$ cat src/rtl/bit_destuffer_pkg.sv
// bit_destuffer_pkg: shared state type, defaults and width helper for the bit destuffer
package bit_destuff_pkg;
  typedef enum logic [1:0] {S_RUN, S_STUFF, S_ERR} destuff_state_t;
  localparam int DEF_RUN_LEN = 6;
  function automatic int cnt_w(input int run_len);
    return $clog2(run_len + 1);
  endfunction
endpackage

$ cat src/rtl/bit_destuffer_flex_counter.sv
// flex_counter: up-counter with sync clear that wraps to 1 after reaching rollover_val
module flex_counter #(
  parameter int W = 4
) (
  input  logic         clk,
  input  logic         n_rst,
  input  logic         clear,
  input  logic         count_enable,
  input  logic [W-1:0] rollover_val,
  output logic [W-1:0] count
);
  always_ff @(posedge clk)
    if (!n_rst || clear) count <= '0;
    else if (count_enable) count <= (count == rollover_val) ? W'(1) : count + W'(1);
endmodule

$ cat src/rtl/bit_destuffer.sv
// bit_destuffer: drops the stuffed bit after RUN_LEN run bits and flags stuffing violations
module bit_destuffer
  import bit_destuff_pkg::*;
#(
  parameter int   RUN_LEN   = DEF_RUN_LEN,
  parameter logic RUN_VAL   = 1'b1,
  parameter int   CNT_W     = cnt_w(RUN_LEN),
  parameter int   ERR_CNT_W = 8
) (
  input  logic                 clk,
  input  logic                 n_rst,
  input  logic                 enable,
  input  logic                 clear,
  input  logic                 shift_enable,
  input  logic                 d_orig,
  output logic                 shift_stop,
  output logic                 stuff_err,
  output logic                 err_hold,
  output logic [CNT_W-1:0]     run_count,
  output logic [ERR_CNT_W-1:0] err_count
);
  destuff_state_t state;
  logic run_bit, in_run;
  assign run_bit = d_orig == RUN_VAL;
  assign in_run = state == S_RUN;
  assign shift_stop = shift_enable & enable & ~in_run;
  // any strobe outside S_RUN, or a non-run bit inside it, restarts the run
  flex_counter #(.W(CNT_W)) u_run_cnt (
    .clk,
    .n_rst,
    .clear(clear | ~enable | (shift_enable & (~in_run | ~run_bit))),
    .count_enable(shift_enable & run_bit & in_run),
    .rollover_val(CNT_W'(RUN_LEN)),
    .count(run_count)
  );
  always_ff @(posedge clk)
    if (!n_rst || clear || !enable) begin
      state <= S_RUN;
      stuff_err <= 1'b0;
      err_hold <= 1'b0;
      if (!n_rst) err_count <= '0;
    end else begin
      stuff_err <= 1'b0;
      if (shift_enable && in_run && run_bit && run_count == CNT_W'(RUN_LEN - 1)) state <= S_STUFF;
      else if (shift_enable && state == S_STUFF) begin
        state <= run_bit ? S_ERR : S_RUN;
        stuff_err <= run_bit;
        err_hold <= run_bit;
        if (run_bit) err_count <= err_count + {{(ERR_CNT_W-1){1'b0}}, ~&err_count};
      end
    end
endmodule

$ cat config.mk
export PLATFORM = asap7
export DESIGN_NAME = bit_destuffer
export DESIGN_NICKNAME = d
export VERILOG_FILES = /design/src/rtl/bit_destuffer_pkg.sv /design/src/rtl/bit_destuffer_flex_counter.sv /design/src/rtl/bit_destuffer.sv
export SDC_FILE = /design/constraint.sdc
export NUM_CORES = 1
export LEC_CHECK = 0
export ABC_AREA = 1
export ABC_CLOCK_PERIOD_IN_PS = 410
export BUFFER_PORTS_ARGS = -buffer_cell BUFx2_ASAP7_75t_R
export CORE_MARGIN = 0.5
export CORE_UTILIZATION = 58
export CORNER = TC
export DETAILED_ROUTE_END_ITERATION = 6
export PLACE_DENSITY = 0.84
export SLEW_MARGIN = 10
export SYNTH_ARGS = -nofsm -noshare
export SYNTH_HDL_FRONTEND = slang
export SYNTH_SLANG_ARGS = --single-unit
$ cat constraint.sdc
# times in ps, capacitances in fF
create_clock -name clk -period 410 [get_ports clk]
set_input_delay 41 -clock clk [delete_from_list [all_inputs] [get_ports clk]]
set_output_delay 41 -clock clk [all_outputs]
set_load 2 [all_outputs]
==> summary.md, run 1 <==
| Metric | Value |
|---|---|
| # rows | 17 |
| Largest net degree at the start of global routing | 9 |
| Clock buffer count from CTS | 3 |
| IO Pins | 20 |
| FF-to-FF Start | err_count[2] |
| Largest stage delay, worst path | slightly below 80 ps |
| Synth Net Count | between 100 and 150 |
| Final Cycle Share | 0.585 |
| Ys flop type | DFFHQNx1 |
| Max cap viols | 0 |
| Most common cell after layout, fill and taps aside | BUFx2 |
| Clock Sinks | 15 |
| CTS clock-pin slew for the worst setup and hold paths | ~26 ps |
| Status | finished clean |
| Achievable Freq | between 4000 and 5000 MHz |
| Clock Skews | around 3.2 ps |
| Slew @ Worst Pin | roughly 69 ps |
| DP Cell Count | 154 |
| Cts hold-fix bufs | 0 |
| Commonest non-fill, non-tap cells in the layout | BUFx2 (23), INVx1 (19), DFFHQNx1 (15) |
| Seq/Total Area, Yosys | 0.338 |
| FILL cells | around 110 |
| Flops & latches, synth | 15 |
| Worst setup path start | err_count[2] |
| CP Class | reg2reg |
| Layout Cells excl Fill | between 150 and 200 |
| Setup ws final | around 170 ps |
| Post-cts resize count | 0 |
| RSZ-0062 raised after global routing | no |
| Crit path time final | roughly 240 ps |
| Cells after synthesis | slightly above 100 |
| Post-CTS setup buffer count | 0 |
| CTS tree | built |
| Crit path DAT | 274 ps |
| Asr flop ratio synth | 0 |
| Final Hold Vio Count | 0 |
| Critical Path Stages | 7 |
| Yosys top cell area share | 0.338 |
| Startpoint Class | register |
| Final net count | 131 |
| Hold Path Class | in2reg |
| Mapped cell area | 12.9 um^2 |
| Width of the die | between 5 and 6 um |
| VDD IR max | about 2800 uV |
| Routed length on M4 | roughly 12 um |
| Routed vias | between 800 and 900 |
| Clock Tree Buf Depth | 2 |
| Buffers on Ports | 19 |
| Routability cong. | 0.497 |
| Vias per cell | 5.20 |
| Root buf cell | BUFx2 |
| Yosys warning total | 1 |
| Post-synth top area cell | DFFHQNx1 |
| Final Setup Violations | 0 |
| WL M2 | slightly above 70 um |
| Post-route cell area | 15.4 um^2 |
| DRC | 0 |
| Number of global-route vias before repair | roughly 830 |
| First-pass GRT wire length | about 310 um |
| Headroom to the max-slew limit | 0.784 |
| FF-to-FF path depth | 7 |
| Crit path capture type | register |
| Hpwl dp | around 150 um |
| H-tree lvl count | 1 |
| Die height | roughly 5.7 um |
| P&R area growth vs syn | 19.3% |
| Final setup TNS | 0 ps |
| Syn avg cell area | approximately 0.13 um^2 |
| PwrDens | 4670 nW/um^2 |
| CORE AREA | roughly 21 um^2 |
| Req. time, crit path | approximately 440 ps |
| Slew Limit Fails | 0 |
| Initial DRC count | 18 |
| # diodes | 0 |
| R2R setup slack | 170 ps |
| Clock Latency Late Sink | about 43 ps |
| Synth area leaders | DFFHQNx1 (34%), NOR2x2 (10%), OAI21x1 (8.1%), INVx1 (6.4%), NAND2x2 (3.4%) |
| Critical path, cell by cell | NOR2x2 -> NAND2x2 -> OAI21x1 -> NOR2x2 -> NAND2x1 -> NAND2x1 -> AND3x2 |
| Global route total overflow | 0 |
| Critical path's top delay family | simple AND/OR/NAND/NOR gates |
| Share of cells above drive strength 1 | 0.444 |
| CP Buf/Inv Count | 0 |
| First-pass detailed-route iteration total | 3 |
| Post-synth cell types | 27 |
| CP max-delay cell | DFFHQNx1 |
| M3 routed WL | approximately 80 um |
| Post-DRT Antenna Nets | 0 |
| Lkg Pwr | 13.9 nW |
| Crit-path max FO | 5 |
| Tot GR Track Use | 0.0699 |
| FF-to-FF End | err_count[2] |
| Overall power | between 70 and 80 uW |
| Starting Density | 0.607 |
| Area after DPL | roughly 15 um^2 |
| DIE AREA | 32.8 um^2 |
| Routed WL | ~170 um |
| Setup crit end | err_count[2] |
| Worst Setup Slack post-DPL | about 170 ps |
| WL/cell | between 1 and 1.5 um |
==> synth_stat cells (2+ instances only) <==
master    instances
BUFx3             2
INVx2             4
AO21x1            4
DFFHQNx1         15
AOI21x1           3
NAND2x1           4
NAND3x1           2
NOR2x2            9
NOR2x1            4
AND3x2            2
OA21x2            4
AND2x2            3
AND3x1            4
INVx1            19
OAI21x1           9
NAND2x2           3
AND3x4            2
==> power breakdown <==
| part | internal, mW | switching (mW) | total [mW] |
|---|---|---|---|
| sequential | 0.0431 | 0.000109 | 0.0432 |
| combinational | 0.00196 | 0.00342 | 0.00538 |
| clock | 0.00994 | 0.0136 | 0.0235 |
| total | 0.0550 | 0.0171 | 0.0721 |
==> logic make-up after synthesis <==
family,share of synthesized area
flip-flops,0.338
AO/OA/AOI/OAI,0.195
buffers and inverters,0.108
AND/OR/NAND/NOR,0.347
XOR/XNOR,0.0124
==> stage by stage <==
step | util | hold WS [ps]
floorplan | - | 61.4
global placement | 0.711 | 69.5
detailed placement | 0.711 | 69.3
CTS | 0.724 | 24.8
global route | 0.724 | 24.2
finish | 0.724 | 25.6
==> metal layers <==
| layer | vias up | GRT usage | share of wire |
|---|---|---|---|
| M5 | 0 | 0.0326 | 0.041 |
| M3 | 30 | 0.129 | 0.47 |
| M6 | 0 | 0 | 0 |
| M2 | 414 | 0.149 | 0.42 |
| M1 | 364 | - | - |
| M7 | - | 0 | 0 |
| M4 | 14 | 0.0342 | 0.070 |
==> state kept, by name, summed over array words and instances, names as in the netlist <==
name and count:
err_count 8, u_run_cnt.count 3, state 2, err_hold 1
stuff_err 1
==> final cells by class <==
type,instances,area (um^2),area share
sequential,15,4.37,0.283
tap,34,0.991,0.0642
inverter,25,1.22,0.0793
clock buffer,4,0.292,0.0189
multi-input combinational,61,7.17,0.465
timing repair buffer,19,1.39,0.0897
==> worst min path at each step <==
stage / from / end / cells after the start
after floorplan: shift_enable / u_run_cnt.count[0] / 2
after global placement: err_count[0] / err_count[0] / 2
after detailed placement: err_count[0] / err_count[0] / 2
after CTS: d_orig / stuff_err / 2
after global routing: d_orig / stuff_err / 2
final: d_orig / stuff_err / 2
Power figures use the tool's default switching activity.
==> run 2, diff against run 1 <==
Settings changed: ABC_CLOCK_PERIOD_IN_PS 410 to 240, CORE_UTILIZATION 58 to 54, PLACE_DENSITY 0.84 to 0.79.
Clock period 410 ps to 240 ps, I/O delays scaled along.
==> run 2 against run 1 <==
Combinational power is 78% higher. Setup slack worse by 150 ps. Power is 72% higher. First-iteration DRC count increased by 28%. Die area up 6.1%. Sequential share of layout area decreased by 0.93 points. Global-route usage increased by 0.54 points. Count of clock-buffer cells in the layout unchanged. Largest cell class unchanged. Largest power group unchanged.
==> summary.md, run 2 (synthesis gave the netlist of run 1 again) <==
| Metric | Value |
|---|---|
| Status | finished clean |
| CORE AREA | 22.1 um^2 (+3.5%) |
| CP max-delay cell | DFFHQNx1 |
| DP Cell Count | 160 (+3.9%) |
| Headroom to the max-slew limit | 0.819 (+0.0353) |
| RSZ-0062 raised after global routing | no |
| Starting Density | 0.587 (-0.0205) |
| Routability cong. | 0.490 (-1.4%) |
| Root buf cell | BUFx2 |
| Slew @ Worst Pin | 58.0 ps (-11.3 ps) |
| DRC | 0 (unchanged) |
| Commonest non-fill, non-tap cells in the layout | BUFx2 (23), INVx1 (19), DFFHQNx1 (15) |
| Req. time, crit path | 272 ps (-172 ps) |
| Clock Sinks | 15 (unchanged) |
| Worst Min Path Start | d_orig |
| Switch share | 0.240 (+0.00254) |
| WL/cell | 1.16 um (+7.0%) |
| Crit path DAT | 251 ps (-23 ps) |
| CTS tree | built |
| R2R setup slack | 21 ps (-149 ps) |
| Final setup TNS | 0 ps (unchanged) |
| CTS clock-pin slew for the worst setup and hold paths | 27 ps (about the same) |
| Final Hold Vio Count | 0 (unchanged) |
| CP Class | reg2reg |
| Crit path time final | 219 ps (-20.6 ps) |
| Crit-path max FO | 5 (unchanged) |
| Largest Register | err_count |
| # diodes | 0 (unchanged) |
| Clock Skews | 3.30 ps (+0.100 ps) |
| Clock Tree Buf Depth | 2 (unchanged) |
| FF-to-FF End | err_count[3] |
| Largest net degree at the start of global routing | 9 (unchanged) |
| Tot GR Track Use | 0.0753 (+0.00537) |
| Cts hold-fix bufs | 0 (unchanged) |
| IO Pins | 20 (unchanged) |
| H-tree lvl count | 1 (unchanged) |
| Routed vias | 875 (+6.4%) |
| VDD IR max | 3760 uV (+33%) |
| Largest register FFs | 8 (unchanged) |
| DIE AREA | 34.8 um^2 (+6.1%) |
| PwrDens | 7760 nW/um^2 (+66%) |
| Worst setup path start | state[0] |
| Most common cell after layout, fill and taps aside | BUFx2 |
| Final net count | 137 (+4.6%) |
| Post-DRT Antenna Nets | 0 (unchanged) |
| Switching Power | 29.7 uW (+74%) |
| Slew Limit Fails | 0 (unchanged) |
| Layout Cells excl Fill | 164 (+3.8%) |
| Final Setup Violations | 0 (unchanged) |
| Crit path capture type | register |
| Clock share of power | 0.327 (about the same) |
| Final Cycle Share | 0.913 (+0.329) |
| # rows | 17 (unchanged) |
| Critical path, cell by cell | INVx2 -> AND3x4 -> INVx1 -> OAI21x1 -> INVx2 -> NOR2x2 -> OAI21x1 -> NOR2x2 |
| Buffers on Ports | 19 (unchanged) |
| Achievable Freq | 4560 MHz (+9.4%) |
| Power Internal | 94.2 uW (+71%) |
| Hold Path Class | in2reg |
| Startpoint Class | register |
| FILL cells | 141 (+31%) |
| Largest stage delay, worst path | 60 ps (-19 ps) |
| Combinational Power Share | 0.077 (+0.002) |
| Lkg Pwr | 15.1 nW (+8.2%) |
| First-pass GRT wire length | 334 um (+9.2%) |
| Die height | 5.90 um (+3.0%) |
| Width of the die | 5.90 um (+3.0%) |
| Initial DRC count | 23 (+5) |
| Routed WL | 191 um (+11%) |
| Global route total overflow | 0 (unchanged) |
| P&R area growth vs syn | 23.3% |
| Hpwl dp | 163 um (+11%) |
| First-pass detailed-route iteration total | 3 (unchanged) |
| Post-cts resize count | 0 (unchanged) |
| Clock buffer count from CTS | 3 (unchanged) |
| FF-to-FF Start | state[0] |
| Largest regs | err_count: 8 flops, u_run_cnt.count: 3 flops, state: 2 flops |
| Post-CTS setup buffer count | 0 (unchanged) |
| Clock Latency Late Sink | 43 ps (about the same) |
| Max cap viols | 0 (unchanged) |
| FF-to-FF path depth | 8 (+1) |
| Vias per cell | 5.34 (+2.6%) |
| Share of cells above drive strength 1 | 0.469 (+0.0257) |
| Setup crit end | err_count[3] |
| Flop pwr share | 0.595 (-0.004) |
| Number of global-route vias before repair | 867 (+5.1%) |
run 2: cell types whose count changed in the layout (fill, tap and decap cells not counted), sizes merged:
cell  before  now
BUF       23   29
run 2: layer usage:
metal | global-route usage | up-vias | wire, um
M5 | 0.0252 | 0 | 3
M4 | 0.0257 | 12 | 10
M6 | 0 | 0 | 0
M2 | 0.162 | 457 | 74
M7 | 0 | - | 0
M3 | 0.155 | 30 | 102
M1 | - | 376 | -
run 2: through the flow:
stage	instance area (um^2)	setup slack, ps	utilization	hold slack [ps]	power, mW
global placement	15.7	20.1	0.711	57.7	0.0865
global route	16.0	13.6	0.724	7.07	0.127
CTS	16.0	19.4	0.724	7.76	0.124
finish	16.0	20.8	0.724	7.60	0.124
floorplan	12.9	7.13	-	44.4	0.0838
detailed placement	15.7	18.2	0.711	58.2	0.0867
run 2: area by class of cell:
| class | count | area, um^2 | share of cell area |
|---|---|---|---|
| Timing Repair Buffer | 25 | 1.91 | 0.120 |
| Clock buffer | 4 | 0.292 | 0.0183 |
| Multi-Input combinational cell | 61 | 7.17 | 0.449 |
| Tap cell | 34 | 0.991 | 0.0621 |
| Inverter | 25 | 1.22 | 0.0767 |
| Sequential cell | 15 | 4.37 | 0.274 |
run 2: how the worst min path moves through the flow:
stage               cells after the start                 end
floorplan                               2  u_run_cnt.count[0]
global placement                        2           stuff_err
detailed placement                      2           stuff_err
CTS                                     2           stuff_err
global route                            2           stuff_err
finish                                  2           stuff_err
run 2: power by group through the flow:
stage	registers [mW]	logic (mW)	clock network, mW
floorplan	0.0770	0.00683	0
CTS	0.0738	0.00964	0.0408
global route	0.0738	0.0101	0.0430
global placement	0.0770	0.00951	0
detailed placement	0.0770	0.00963	0
finish	0.0738	0.00960	0.0406
run 2: worst max-delay path: cells and delay by family (launching register included):
family / cells / cell delay [ps]
and+or+nand+nor: 3 / 56
DFF: 1 / 60
AOI/OAI and AO/OA: 2 / 46
buffers and inverters: 3 / 45
